[src/rtl/exp_golomb_pkg.sv]
// Shared types and sizing helpers for the order-k exp-Golomb encoder.
// EXPG_SIGNED_EN widens the internal value by one bit for the signed-to-unsigned mapping.
package exp_golomb_pkg;

   typedef enum logic [1:0] {
      ST_IDLE   = 2'd0,
      ST_PREFIX = 2'd1,
      ST_SUFFIX = 2'd2
   } expg_state_e;

   function automatic int uw_f(input int data_w);
`ifdef EXPG_SIGNED_EN
      return data_w + 2;
`else
      return data_w + 1;
`endif
   endfunction

   function automatic int len_w_f(input int uw);
      return $clog2(2 * uw + 1);
   endfunction

   // Codeword length from MSB index n of u and effective order keff.
   function automatic int cw_len_f(input int n, input int keff);
      return 2 * n - keff + 1;
   endfunction

endpackage

[src/rtl/exp_golomb_enc_k_lod.sv]
// Leading-one detector: returns the bit index of the most significant set bit of vec_i.
// Purely combinational; an all-zero input reports index 0.
module expg_lod #(
   parameter int UW = 9,
   parameter int NW = $clog2(UW)
) (
   input  logic [UW-1:0] vec_i,
   output logic [NW-1:0] msb_o
);

   always_comb begin
      msb_o = '0;
      for (int i = 0; i < UW; i++) begin
         if (vec_i[i]) msb_o = NW'(i);
      end
   end

endmodule

[src/rtl/exp_golomb_enc_k.sv]
// Serial order-k exp-Golomb encoder, MSB-first one bit per beat; first bit one cycle after accept,
// cod_rdy_i low freezes all state, rdy_o reopens on the consumed last bit. EXPG_SIGNED_EN: signed dt_i.
module exp_golomb_enc_k
   import exp_golomb_pkg::*;
#(
   parameter  int DATA_W = 8,
   parameter  int K_MAX  = 3,
   localparam int KW     = $clog2(K_MAX + 1),
   localparam int UW     = uw_f(DATA_W),
   localparam int LEN_W  = len_w_f(UW)
) (
   input  logic              clk,
   input  logic              rst,
   input  logic [DATA_W-1:0] dt_i,
   input  logic [KW-1:0]     k_i,
   input  logic              vld_i,
   output logic              rdy_o,
   output logic              cod_o,
   output logic              cod_vld_o,
   input  logic              cod_rdy_i,
   output logic              cod_last_o,
   output logic              prc_o,
   output logic [LEN_W-1:0]  cw_len_o
);

   localparam int NW = $clog2(UW);

   localparam logic [1:0] IDLE   = 2'(ST_IDLE);
   localparam logic [1:0] PREFIX = 2'(ST_PREFIX);
   localparam logic [1:0] SUFFIX = 2'(ST_SUFFIX);

   logic [1:0]       state_q, state_d;
   logic [UW-1:0]    u_q, u_d;
   logic [NW-1:0]    idx_q, idx_d;
   logic [NW-1:0]    pcnt_q, pcnt_d;
   logic             cod_q, cod_d;
   logic             vld_q, vld_d;
   logic             last_q, last_d;
   logic             prc_q, prc_d;
   logic [LEN_W-1:0] len_q, len_d;

   logic [KW-1:0]    keff;
   logic [UW-1:0]    u_in;
   logic [NW-1:0]    n_in;
   logic [LEN_W-1:0] len_in;
   logic [NW-1:0]    idx_nx;
   logic             fire;
   logic             acc;

   always_comb begin
      keff = k_i;
      if ({1'b0, k_i} > (KW + 1)'(K_MAX)) keff = KW'(K_MAX);
   end

`ifdef EXPG_SIGNED_EN
   localparam int MW = DATA_W + 2;
   logic signed [MW-1:0] sv;
   logic        [MW-1:0] mag;

   // Zig-zag map: positives to odd codes, zero and negatives to even codes.
   assign sv   = {{2{dt_i[DATA_W-1]}}, dt_i};
   assign mag  = (sv > 0) ? MW'((sv <<< 1) - 1) : MW'(-(sv <<< 1));
   assign u_in = UW'(mag) + (UW'(1) << keff);
`else
   assign u_in = UW'(dt_i) + (UW'(1) << keff);
`endif

   expg_lod #(
      .UW (UW),
      .NW (NW)
   ) u_lod (
      .vec_i (u_in),
      .msb_o (n_in)
   );

   assign len_in = LEN_W'(cw_len_f(int'(n_in), int'(keff)));
   assign idx_nx = idx_q - NW'(1);
   assign fire   = vld_q & cod_rdy_i;
   assign rdy_o  = (state_q == IDLE) | (fire & last_q);
   assign acc    = vld_i & rdy_o;

   always_comb begin
      state_d = state_q;
      u_d     = u_q;
      idx_d   = idx_q;
      pcnt_d  = pcnt_q;
      cod_d   = cod_q;
      vld_d   = vld_q;
      last_d  = last_q;
      prc_d   = prc_q;
      len_d   = len_q;
      if (acc) begin
         // Also covers reload on the consumed last bit of the previous codeword.
         u_d   = u_in;
         idx_d = n_in;
         len_d = len_in;
         vld_d = 1'b1;
         if (n_in > NW'(keff)) begin
            state_d = PREFIX;
            pcnt_d  = n_in - NW'(keff);
            cod_d   = 1'b0;
            prc_d   = 1'b0;
            last_d  = 1'b0;
         end else begin
            state_d = SUFFIX;
            cod_d   = u_in[n_in];
            prc_d   = 1'b1;
            last_d  = (n_in == '0);
         end
      end else if (fire) begin
         case (state_q)
            PREFIX: begin
               if (pcnt_q == NW'(1)) begin
                  state_d = SUFFIX;
                  cod_d   = u_q[idx_q];
                  prc_d   = 1'b1;
                  last_d  = (idx_q == '0);
               end else begin
                  pcnt_d = pcnt_q - NW'(1);
               end
            end
            SUFFIX: begin
               if (last_q) begin
                  state_d = IDLE;
                  vld_d   = 1'b0;
                  cod_d   = 1'b0;
                  prc_d   = 1'b0;
                  last_d  = 1'b0;
               end else begin
                  idx_d  = idx_nx;
                  cod_d  = u_q[idx_nx];
                  last_d = (idx_nx == '0);
               end
            end
            default: begin
               state_d = IDLE;
               vld_d   = 1'b0;
            end
         endcase
      end
   end

   always_ff @(posedge clk or posedge rst) begin
      if (rst) begin
         state_q <= IDLE;
         u_q     <= '0;
         idx_q   <= '0;
         pcnt_q  <= '0;
         cod_q   <= 1'b0;
         vld_q   <= 1'b0;
         last_q  <= 1'b0;
         prc_q   <= 1'b0;
         len_q   <= '0;
      end else begin
         state_q <= state_d;
         u_q     <= u_d;
         idx_q   <= idx_d;
         pcnt_q  <= pcnt_d;
         cod_q   <= cod_d;
         vld_q   <= vld_d;
         last_q  <= last_d;
         prc_q   <= prc_d;
         len_q   <= len_d;
      end
   end

   assign cod_o      = cod_q;
   assign cod_vld_o  = vld_q;
   assign cod_last_o = last_q;
   assign prc_o      = prc_q;
   assign cw_len_o   = len_q;

endmodule

[config.mk]
export PLATFORM = asap7
export DESIGN_NAME = exp_golomb_enc_k
export DESIGN_NICKNAME = d
export VERILOG_FILES = /design/src/rtl/exp_golomb_pkg.sv /design/src/rtl/exp_golomb_enc_k_lod.sv /design/src/rtl/exp_golomb_enc_k.sv
export SDC_FILE = /design/constraint.sdc
export NUM_CORES = 1
export LEC_CHECK = 0
export ABC_AREA = 1
export BUFFER_PORTS_ARGS = -buffer_cell BUFx3_ASAP7_75t_R
export CAP_MARGIN = 20
export CORE_ASPECT_RATIO = 0.8
export CORE_MARGIN = 1
export CORE_UTILIZATION = 50
export CORNER = TC
export DETAILED_ROUTE_END_ITERATION = 6
export GPL_ROUTABILITY_DRIVEN = 0
export PLACE_DENSITY_LB_ADDON = 0.1
export SLEW_MARGIN = 20
export SYNTH_ARGS = -nofsm -noshare
export SYNTH_HDL_FRONTEND = slang
export SYNTH_HIERARCHICAL = 1
export SYNTH_MINIMUM_KEEP_SIZE = 0
export SYNTH_SLANG_ARGS = --single-unit
[constraint.sdc]
# times in ps, capacitances in fF
create_clock -name clk -period 926 [get_ports clk]
set_clock_uncertainty 15 [all_clocks]
set_input_delay 0 -clock clk [delete_from_list [all_inputs] [get_ports clk]]
set_output_delay 0 -clock clk [all_outputs]
set_load 1 [all_outputs]
# Word-level counts from Yosys, hierarchy flattened
# Cells that the tools add are included.
# op_classes
n_addsub,6
magnitude_cmp,4
n_eq_ne,9
shifts,1
mux,50
bitwise,4
reduce_logical,14
# op_table
cell,n
two-way mux 4 bit,10
two-way mux 1 bit,21
"< comparator 4 x 5 -> 1 bit, second input constant",3
two-way mux 2 bit,7
binary-select mux 1 bit (select 4 bit),3
zero test 4 bit,3
two-way mux 3 bit,4
AND reduction 3 bit,4
adder 8 x 9 -> 9 bit,1
"<< shifter 1 x 2 -> 9 bit, first input constant",1
case mux 1 bit (2 select lines),4
AND reduction 4 bit,2
"subtractor 4 x 1 -> 4 bit, second input constant",2
"!= test 3 bit, second input constant",2
nonzero test 2 bit,3
"adder 5 x 2 -> 5 bit, second input constant",1
subtractor 5 x 2 -> 5 bit,1
"equality test 4 x 1 -> 1 bit, second input constant",1
> comparator 4 x 2 -> 1 bit,1
"!= test 2 x 1 -> 1 bit, second input constant",2
"!= test 2 bit, second input constant",2
case mux 2 bit (2 select lines),1
subtractor 4 x 2 -> 4 bit,1
AND 1 bit,3
other kinds (5),5
# totals
register_bits,28
inputBits,14
output_inout_bits,10
wordCells,97

# Longest topological paths before layout
# Gate-level depths: netlist (run 1).
# logic_depth
ltp_word,14
depth_mapped,23
ltp_nobuf,20

# By module
# Netlist (run 1), hierarchy kept.
# by_module_without_submodules
mod,n_inst,cells_per_inst,area_each_um2,seq_area_each_um2
exp_golomb_enc_k,1,310,36.435,10.614
expg_lod,1,15,1.502,0.000

# Least setup slack after synthesis (run 1)
# Ideal clock, no wire load.
# synth_timing
path_type,input to register
from,input port k_i[0]
to,register pcnt_q[3]
setup_time_ps,27.8
arrival_ps,440.6
required_ps,883.2
slack_ps,442.6
stages,21
path_buffers,3
cell_sequence,BUFx6f > INVx2 > NAND2x1 > NOR2x1 > AO21x1 > AOI21x1 > OAI21x1 > NAND2x1 > NOR2x1 > OAI21x1 > AOI21x1 > BUFx2 > INVx3 > NOR2x1 > MAJx2 > OR3x1 > AND2x2 > AO21x2 > BUFx6f > OA21x2 > OAI21x1
# synth_between
word_cells_on_any_way,16
cone_classes,add/sub: 2; order compare: 1; eq/ne: 1; shift: 1; mux: 10; reduce/logical: 1
# synth_lines
element,line,text
"start, declared",exp_golomb_enc_k.sv:15,"input logic [KW-1:0] k_i,"
<< shifter 1 x 2 -> 9 bit (*),exp_golomb_enc_k.sv:65,assign u_in = UW'(dt_i) + (UW'(1) << keff);
adder 8 x 9 -> 9 bit (*),exp_golomb_enc_k.sv:65,
net u_in[6],exp_golomb_enc_k.sv:43,logic [UW-1:0] u_in;
two-way mux 3 bit (*) (2 in series),exp_golomb_enc_k_lod.sv:14,if (vec_i[i]) msb_o = NW'(i);
two-way mux 4 bit (*),exp_golomb_enc_k_lod.sv:14,
net n_in[0],exp_golomb_enc_k.sv:44,logic [NW-1:0] n_in;
> comparator 4 x 2 -> 1 bit or subtractor 4 x 2 -> 4 bit (tied branches),"exp_golomb_enc_k.sv:98, exp_golomb_enc_k.sv:100",
!= test 2 x 1 -> 1 bit (no source line) or two-way mux 4 bit (tied branches),--,
AND reduction 4 bit (no source line) or two-way mux 4 bit (tied branches),--,
"end signal, assigned",exp_golomb_enc_k.sv:158,pcnt_q <= pcnt_d;
"end, declared",exp_golomb_enc_k.sv:35,"logic [NW-1:0] pcnt_q, pcnt_d;"
# Mark *: on every way through the listed nets, which the timed path passes. The rest lies on a longest branch. The select of a mux whose other input is x is not followed.
# A chain may end at the register's enable or synchronous reset.

# Worst setup path after layout (run 1)
# Ends and elaborated chain as after synthesis.

==> summary.md, run 1 <==
| Metric | Value |
|---|---|
| Status | completed |
| Port bufs | 23 |
| GR Overflow Total | 0 |
| CP Capture Type | flop |
| Slew Limit Fails | 0 |
| Hold Violations, Final | 0 |
| Commonest cells after routing, fill and taps aside | 57 x INVx1, 45 x NOR2x1, 28 x NAND2x1, 28 x DFFASRHQNx1, 28 x TIEHIx1 |
| FP Rows | 28 |
| Share of post-route cells with drive strength above 1 | 0.256 |
| Clock buffer depth | 2 |
| Final setup violation count | 0 |
| Worst r2r path cells | 9 |
| Leak | 30.3 nW |
| Synthesized area per cell | 0.117 um^2 |
| Full die area | 115 um^2 |
| Initial Util | 0.519 |
| CORE AREA | 73.1 um^2 |
| Max-slew headroom | 0.696 |
| Hold_sp | vld_i |
| YS warnings | 33 |
| Synth Cell Area | 37.9 um^2 |
| CTS tree | built |
| Root Buffer | BUFx2 |
| Placed cell area | 41.5 um^2 |
| GR Util All Layers | 0.0836 |
| Layout Utilization | 0.599 |
| Final worst slack | 427 ps |
| Worst Hold Path EP | u_q[1] |
| Highest clock rate | 2.00 GHz |
| Critical Path Fanout Max | 9 |
| Asr flop ratio synth | 1.00 |
| Final Power | 234 uW |
| ANT cells | 0 |
| Min-delay worst type | in -> reg |
| Layout area overhead | 15.4% |
| Min Tclk post-route | 499 ps |
| Flop2flop setup slack | 506 ps |
| Syn Inst Count | 325 |
| Post-DR vias/cell | 6.67 |
| Routing usage on M3 | 0.165 |
| Via Count | 2982 |
| Crit path DAT | 518 ps |
| Sum Neg Setup Slack | 0 ps |
| Chip Height | 9.79 um |
| FF-to-FF Start | cod_last_o |
| Die X | 11.7 um |
| Commonest non-fill, non-tap cell in the layout | INVx1 |
| DRT iter0 DRCs | 89 |
| GR peak layer | M2 |
| H-Tree Depth | 1 |
| Startpoint type of the worst setup path | input port |
| CTS Sinks | 28 |
| Total of max-cap violations | 0 |
| Seq/Total Area, Yosys | 0.280 |
| Drt pass-1 iters | 2 |
| DRC viols | 0 |
| Final worst-path cycle share | 0.539 |
| CP Class | in -> reg |
| Hold Path Stages | 5 |
| Power Density | 5340 mW/mm^2 |
| Top-Level Pins | 24 |
| Peak VDD IR | 1.49 mV |
| Clock slew at reported path FFs | 53 ps |
| Post-route cell area | 43.8 um^2 |
| First-pass GRT wire length | 1260 um |
| Flops & latches, synth | 28 |
| Pin count of the biggest net entering global routing | 33 |
| Routed Antenna Nets | 0 |
| CTS buffer count | 3 |
| RSZ-0062 raised after global routing | no |
| CP required | 945 ps |
| GR M4 Demand/Resource | 0.0165 |
| Number of global-route vias before repair | 2656 |
| Nets | 407 |
| FF-to-FF End | pcnt_q[3] |
| Cell variety after synth | 39 |
| Clock latency on the worst-skew pair | 55 ps |
| Grt M2 use | 0.211 |
| Hpwl dp | 599 um |
| Pre-CTS setup slack | 401 ps |
| Drt total wl | 748 um |
| Wire per inst | 1.67 um |
| Top_reg_cell synth | DFFASRHQNx1 |
| Worst-Margin Slew | 97.2 ps |
-- worst max-delay path by stage --
stage | start | endpoint | slack, ps | cells past startpoint
2_1_floorplan | k_i[0] | pcnt_q[3] | 443 | 21
3_3_place_gp | k_i[0] | pcnt_q[3] | 408 | 19
3_5_place_dp | k_i[0] | pcnt_q[3] | 401 | 19
4_1_cts | k_i[0] | pcnt_q[3] | 432 | 21
5_1_grt | k_i[0] | pcnt_q[3] | 407 | 21
6_report | k_i[0] | pcnt_q[3] | 427 | 21
-- metal layers --
metal | vias to the layer above | wire (um)
M6 | 0 | 0
M4 | 26 | 56
M2 | 1652 | 317
M1 | 1150 | -
M7 | - | 0
M3 | 154 | 359
M5 | 0 | 14
-- cell families after synthesis --
kind of cell | count (synthesis) | synth area share
compound gates | 92 | 0.264
xor+xnor | 9 | 0.0380
fa+ha+maj | 2 | 0.00884
buf+inv | 76 | 0.110
flops | 28 | 0.280
other cells | 1 | 0.00115
simple gates | 117 | 0.298
-- power by group --
| part | switching [mW] | internal, mW | leakage [nW] |
|---|---|---|---|
| logic | 0.0741 | 0.0690 | 25.2 |
| clock network | 0.0115 | 0.00387 | 0.281 |
| registers | 0.0179 | 0.0574 | 4.79 |
| total | 0.104 | 0.130 | 30.3 |
-- final cells by class --
type / count / area (um^2)
clock buffer: 3 / 0.219
clock inverter: 1 / 0.0729
fill: 432 / 29.3
inverter: 63 / 2.92
multi-input combinational: 220 / 23.1
sequential: 28 / 10.6
tap: 56 / 1.63
tie: 28 / 1.22
timing repair buffer: 48 / 3.98
-- synthesized netlist by cell type (all sizes together), types with 2 or more instances --
master,instances,area (um^2)
BUF,13,1.24
AND2,11,1.08
OA21,9,0.919
AOI21,21,2.45
AND4,3,0.306
NAND3,4,0.642
NOR2,46,4.08
NAND2,29,2.60
AO221,3,0.437
XOR2,8,1.28
AND3,11,1.08
DFFASRHQN,28,10.6
OR2,2,0.175
AO32,5,0.583
INV,63,2.92
OR3,6,0.525
AOI22,4,0.583
AO21,30,2.68
OAI21,16,1.87
OA211,2,0.233
NOR3,3,0.612
-- repair_timing --
item	4_1_cts	5_1_grt
hold buffers	20	3
setup buffers	0	0
endpoints found under the hold margin	48	8
resized for setup	0	0
endpoints found under the setup margin	0	0
-- stage by stage --
| step | cells | hold WS, ps |
|---|---|---|
| 6_report | 447 | 1.05 |
| 3_3_place_gp | 418 | 28.9 |
| 4_1_cts | 442 | 0.889 |
| 5_1_grt | 447 | 1.59 |
| 2_1_floorplan | 352 | 3.27 |
| 3_5_place_dp | 418 | 28.5 |
-- state kept, by name (all words and copies together), names as in the netlist --
name	count
cod_last_o	1
cod_o	1
cod_vld_o	1
cw_len_o	5
idx_q	4
pcnt_q	4
prc_o	1
state_q	2
u_q	9
-- critical path: stages --
cell	delay, ps
BUFx2	14
BUFx3	28
BUFx2	26
INVx2	12
NAND2x1	19
NOR2x1	19
AO21x1	36
AOI21x1	28
OAI21x1	20
NAND2x1	40
NOR2x1	23
OAI21x1	12
AOI21x1	31
INVx3	27
NOR2x1	17
MAJx2	29
OR3x1	32
AND2x2	24
AO21x2	38
OA21x2	25
OAI21x1	12
Power figures use the tool's default switching activity.
==> run 2: changes to the inputs <==
==> constraint.sdc (replaced) <==
# times in ps, capacitances in fF
create_clock -name clk -period 440 [get_ports clk]
set_clock_uncertainty 15 [all_clocks]
set_input_delay 0 -clock clk [delete_from_list [all_inputs] [get_ports clk]]
set_output_delay 0 -clock clk [all_outputs]
set_load 1 [all_outputs]
==> run 2 against run 1 <==
Final cell count up 6.9%. Largest power group unchanged. Clock power up 150%. Power up 120%. Design area up 8.3%. Register-to-register slack worse by 450 ps. Via count up 0.10%. Non-clock buffer count up 31. Largest cell class unchanged. Utilization up 5.0 points.
==> summary.md, run 2 (synthesis gave the netlist of run 1 again) <==
| Metric | Value |
|---|---|
| Min-delay worst type | in -> reg |
| GR Util All Layers | 0.0805 |
| Full die area | 115 um^2 |
| Hpwl dp | 595 um |
| Port bufs | 23 |
| FF-to-FF Start | cod_last_o |
| Via Count | 2985 |
| CP required | 458 ps |
| Post-DR vias/cell | 6.24 |
| Worst-path cell chain | BUFx2 -> BUFx3 -> INVx8 -> NAND2x2 -> NOR2x1 -> AO21x1 -> AOI21x1 -> OAI21x1 -> NAND2x2 -> NOR2x1 -> OAI21x1 -> AOI21x1 -> INVx6 -> NOR2x2 -> MAJx2 -> OR3x1 -> AND2x2 -> AO21x2 -> OA21x2 -> OAI21x1 |
| Number of flip-flops in the largest register | 9 |
| Critical Path Fanout Max | 9 |
| Pre-CTS setup slack | -12.8 ps |
| Share of post-route cells with drive strength above 1 | 0.325 |
| Total of max-cap violations | 0 |
| CP Class | in -> reg |
| Combinational share of power | 0.612 |
| Commonest non-fill, non-tap cell in the layout | BUFx3 |
| Nets | 438 |
| H-Tree Depth | 1 |
| RSZ-0062 raised after global routing | no |
| Max-slew headroom | 0.684 |
| Top-Level Pins | 24 |
| Root Buffer | BUFx2 |
| ANT cells | 0 |
| Power Density | 10700 mW/mm^2 |
| Slew Limit Fails | 0 |
| CTS Sinks | 28 |
| GR Overflow Total | 0 |
| Slowest-stage cell, CP | AO21x2 |
| Peak VDD IR | 3.78 mV |
| Final worst-path cycle share | 0.934 |
| Sequential share of power | 0.313 |
| Worst r2r path cells | 8 |
| Net Sw Frac | 0.430 |
| Dpl cells | 458 |
| Worst-Margin Slew | 101 ps |
| Commonest cells after routing, fill and taps aside | 59 x BUFx3, 56 x INVx1, 44 x NOR2x1 |
| Initial Util | 0.519 |
| Critical Path Source | k_i[0] |
| Drt pass-1 iters | 4 |
| Finished Layout Cells | 478 |
| Final Power | 509 uW |
| Clock latency on the worst-skew pair | 52 ps |
| Drt total wl | 736 um |
| Register area | 10.6 um^2 |
| CP Capture Type | flop |
| Most used cell, CP | OAI21x1 |
| Fillers | 432 |
| CTS tree | built |
| CTS buffer count | 3 |
| FP Rows | 28 |
| Min Tclk post-route | 411 ps |
| Clock buffer depth | 2 |
| Capture point of the critical path | pcnt_q[3] |
| Crit path DAT | 429 ps |
| CP peak stage delay | 37 ps |
| Chip Height | 9.79 um |
| Post-CTS Setup Inserts | 0 |
| Clock slew at reported path FFs | 49 ps |
| First-pass GRT wire length | 1230 um |
| Pin count of the biggest net entering global routing | 29 |
| Largest Register | u_q |
| DRT iter0 DRCs | 75 |
| Multi-input gate area | 23.4 um^2 |
| Leak | 36.0 nW |
| Sum Neg Setup Slack | 0 ps |
| Layout area overhead | 25.0% |
| DRC viols | 0 |
| CORE AREA | 73.1 um^2 |
| Number of global-route vias before repair | 2699 |
| Wire per inst | 1.54 um |
| Final worst slack | 29.1 ps |
| Internal Pwr Total | 290 uW |
| Hold Violations, Final | 0 |
| Status | completed |
| Highest clock rate | 2.43 GHz |
| Routed Antenna Nets | 0 |
| Startpoint type of the worst setup path | input port |
| FF-to-FF End | pcnt_q[1] |
| Flop2flop setup slack | 56 ps |
| Sw power | 219 uW |
| Die X | 11.7 um |
| Clk pwr share | 0.075 |
| Final setup violation count | 0 |
[run 2: area by class of cell]
class,instances,share of cell area
timing repair buffer,79,0.149
sequential,28,0.224
multi-input combinational,220,0.494
clock buffer,4,0.00830
inverter,63,0.0652
tap,56,0.0344
tie,28,0.0258
[run 2: routing by layer]
metal,GRT usage,wire length [um]
M2,0.202,308
M3,0.163,360
M4,0.0127,57
M5,0.0133,10
M6,0,0
M7,0,0
[run 2: per-stage QoR]
step,area [um^2],util,hold slack (ps)
2_1_floorplan,39.8,-,3.27
3_3_place_gp,45.7,0.626,31.3
3_5_place_dp,45.7,0.626,30.3
4_1_cts,46.9,0.642,0.784
5_1_grt,47.4,0.649,1.25
6_report,47.4,0.649,0.638
[run 2: worst min-delay path by stage]
| stage | cells after the start | start | to |
|---|---|---|---|
| floorplan | 2 | vld_i | idx_q[1] |
| global placement | 3 | vld_i | idx_q[0] |
| detailed placement | 3 | vld_i | idx_q[1] |
| CTS | 5 | vld_i | idx_q[1] |
| global route | 6 | dt_i[7] | u_q[7] |
| finish | 5 | dt_i[1] | u_q[1] |
[run 2: power groups by stage]
stage | Sequential (mW) | Combinational, mW | Clock, mW
after floorplan | 0.150 | 0.271 | 0
after global placement | 0.162 | 0.306 | 0
after CTS | 0.159 | 0.310 | 0.0378
final | 0.160 | 0.312 | 0.0379
after detailed placement | 0.162 | 0.308 | 0
after global routing | 0.162 | 0.326 | 0.0398
[run 2: what timing repair did]
item | in CTS | in global routing
hold buffers | 11 | 3
resized for setup | 0 | 0
hold endpoints to repair | 47 | 9
[run 2: critical path, delay by kind of cell]
family | cells | cell delay (ps)
compound gates | 8 | 190
fa+ha+maj | 1 | 26
buf+inv | 4 | 72
simple gates | 7 | 134
==> run 3: changes to the inputs <==
--- a/config.mk
+++ b/config.mk
@@ -14,7 +14,7 @@
 export CORNER = TC
 export DETAILED_ROUTE_END_ITERATION = 6
 export GPL_ROUTABILITY_DRIVEN = 0
-export PLACE_DENSITY_LB_ADDON = 0.1
+export PLACE_DENSITY_LB_ADDON = 0.2
 export SLEW_MARGIN = 20
 export SYNTH_ARGS = -nofsm -noshare
 export SYNTH_HDL_FRONTEND = slang
==> run 3 against run 2 <==
Worst hold slack improved by 1.6 ps. Sequential share of layout area barely moved. Largest power group unchanged. Combinational power barely moved. Power fell by 0.72%. Worst setup slack got worse by 1.1 ps. Sequential power barely moved. Clock power fell by 17%. Utilization rose by 0.080 points. Critical endpoint unchanged. Non-clock buffer count rose by 4. Maximum frequency fell by 0.27%. Via count fell by 0.30%. Wire length fell by 2.2%.
==> summary.md, run 3 (synthesis gave the netlist of run 1 again) <==
| Metric | Value |
|---|---|
| Finished Layout Cells | 482 |
| First-pass GRT wire length | 1220 um |
| Slowest-stage cell, CP | XOR2x2 |
| Min Tclk post-route | 412 ps |
| GR Overflow Total | 0 |
| Largest Register | u_q |
| Routed Antenna Nets | 0 |
| Number of flip-flops in the largest register | 9 |
| DR WL M3 | 340 um |
| Highest clock rate | 2.43 GHz |
| Nets | 442 |
| Drt pass-1 iters | 2 |
| RSZ-0062 raised after global routing | no |
| Chip Height | 9.79 um |
| Total of max-cap violations | 0 |
| Commonest cells after routing, fill and taps aside | 65 x BUFx3, 56 x INVx1, 44 x NOR2x1 |
| CP peak stage delay | 37 ps |
| GR Util All Layers | 0.0796 |
| CP required | 459 ps |
| Commonest non-fill, non-tap cell in the layout | BUFx3 |
| Slew Limit Fails | 0 |
| Crit path DAT | 431 ps |
| Top-Level Pins | 24 |
| Pin count of the biggest net entering global routing | 29 |
| DRC viols | 0 |
| M4 wire length | 69 um |
| Via Count | 2976 |
| Hold Violations, Final | 0 |
| Share of post-route cells with drive strength above 1 | 0.331 |
| Drt total wl | 720 um |
| Clock latency on the worst-skew pair | 54 ps |
| Leak | 35.9 nW |
| Highest metal used | M5 |
| Min-delay worst type | in -> reg |
| FP Rows | 28 |
| Startpoint type of the worst setup path | input port |
| Final setup violation count | 0 |
| Dpl cells | 461 |
| Die X | 11.7 um |
| CORE AREA | 73.1 um^2 |
| Port bufs | 23 |
| CTS buffer count | 3 |
| Worst hold margin | 2.20 ps |
| Fillers | 404 |
| Full die area | 115 um^2 |
| Critical Path Fanout Max | 9 |
| H-Tree Depth | 1 |
| Final worst-path cycle share | 0.936 |
| Number of global-route vias before repair | 2744 |
| CTS tree | built |
| Post-route cell area | 47.5 um^2 |
| Worst-Margin Slew | 86.9 ps |
| Clock buffer depth | 2 |
| CP Capture Type | flop |
| Post-DR vias/cell | 6.17 |
| Hold-fix buffers, CTS | 12 |
| Status | completed |
| Hpwl dp | 587 um |
| Hold_sp | dt_i[7] |
| DRT iter0 DRCs | 62 |
| Initial Util | 0.519 |
| Worst-path cell chain | BUFx2 -> BUFx3 -> INVx8 -> NAND2x2 -> XOR2x2 -> NAND2x2 -> NOR2x1 -> OAI21x1 -> NAND2x1 -> NAND2x1 -> INVx1 -> OA21x2 -> AOI21x1 -> INVx6 -> NOR2x2 -> MAJx2 -> OR3x1 -> AND2x2 -> AO21x2 -> OA21x2 -> OAI21x1 |
| Post-CTS Setup Inserts | 0 |
| Root Buffer | BUFx2 |
| Post_cts resized | 0 |
| Peak VDD IR | 3.85 mV |
| Layout area overhead | 25.2% |
| Critical Path Source | k_i[0] |
| FF-to-FF Start | state_q[1] |
| CP Class | in -> reg |
| CTS Sinks | 28 |
| Wire per inst | 1.49 um |
| ANT cells | 0 |
| Placed cell area | 45.8 um^2 |
| Max-slew headroom | 0.728 |
| Power Density | 10600 mW/mm^2 |
| Clock slew at reported path FFs | 48 ps |
| M2 Routed Length | 297 um |
## run 3: power by group
part	total (mW)	leakage, nW	switching, mW	internal (mW)
Sequential	0.160	4.79	0.0389	0.121
Clock	0.0314	0.281	0.0233	0.00813
Combinational	0.314	30.8	0.158	0.157
Total	0.505	35.9	0.220	0.286
## run 3: layout make-up
cell class	instances	area, um^2	share of cell area
Clock buffer	3	0.219	0.00461
Clock inverter	1	0.0729	0.00154
Inverter	63	3.09	0.0651
Multi-Input combinational cell	220	23.4	0.493
Sequential cell	28	10.6	0.224
Tap cell	56	1.63	0.0344
Tie cell	28	1.22	0.0258
Timing Repair Buffer	83	7.22	0.152
## run 3: path summary, 6_finish.rpt
kind,end,slack (ps),depth (start not counted)
worst max-delay path,pcnt_q[3],28,21
worst min-delay path,u_q[7],2,6
worst max register to register,cod_o,96,8
worst min register to register,cw_len_o[1],43,1
max in group asynchronous,u_q[2],346,7
min in group asynchronous,cod_last_o,2,6
## run 3: routing by layer
metal | vias to the layer above | GRT usage
M3 | 134 | 0.155
M6 | 0 | 0
M1 | 1220 | -
M7 | - | 0
M4 | 10 | 0.0134
M2 | 1612 | 0.203
M5 | 0 | 0.0165
## run 3: critical path, delay by kind of cell
family | cells | cell delay [ps]
and+or+nand+nor | 8 | 139
AOI/OAI and AO/OA | 6 | 133
adders and majority gates | 1 | 25
xor gates and xnor gates | 1 | 37
buffers and inverters | 5 | 88
## run 3: through the flow
stage	util	total power, mW	TNS, ps	setup WS, ps
finish	0.650	0.505	0	28.0
global route	0.650	0.525	0	13.6
CTS	0.643	0.504	0	30.8
detailed placement	0.627	0.472	-45.8	-16.5
global placement	0.627	0.470	-16.8	-8.91
floorplan	-	0.421	-17.0	-13.3
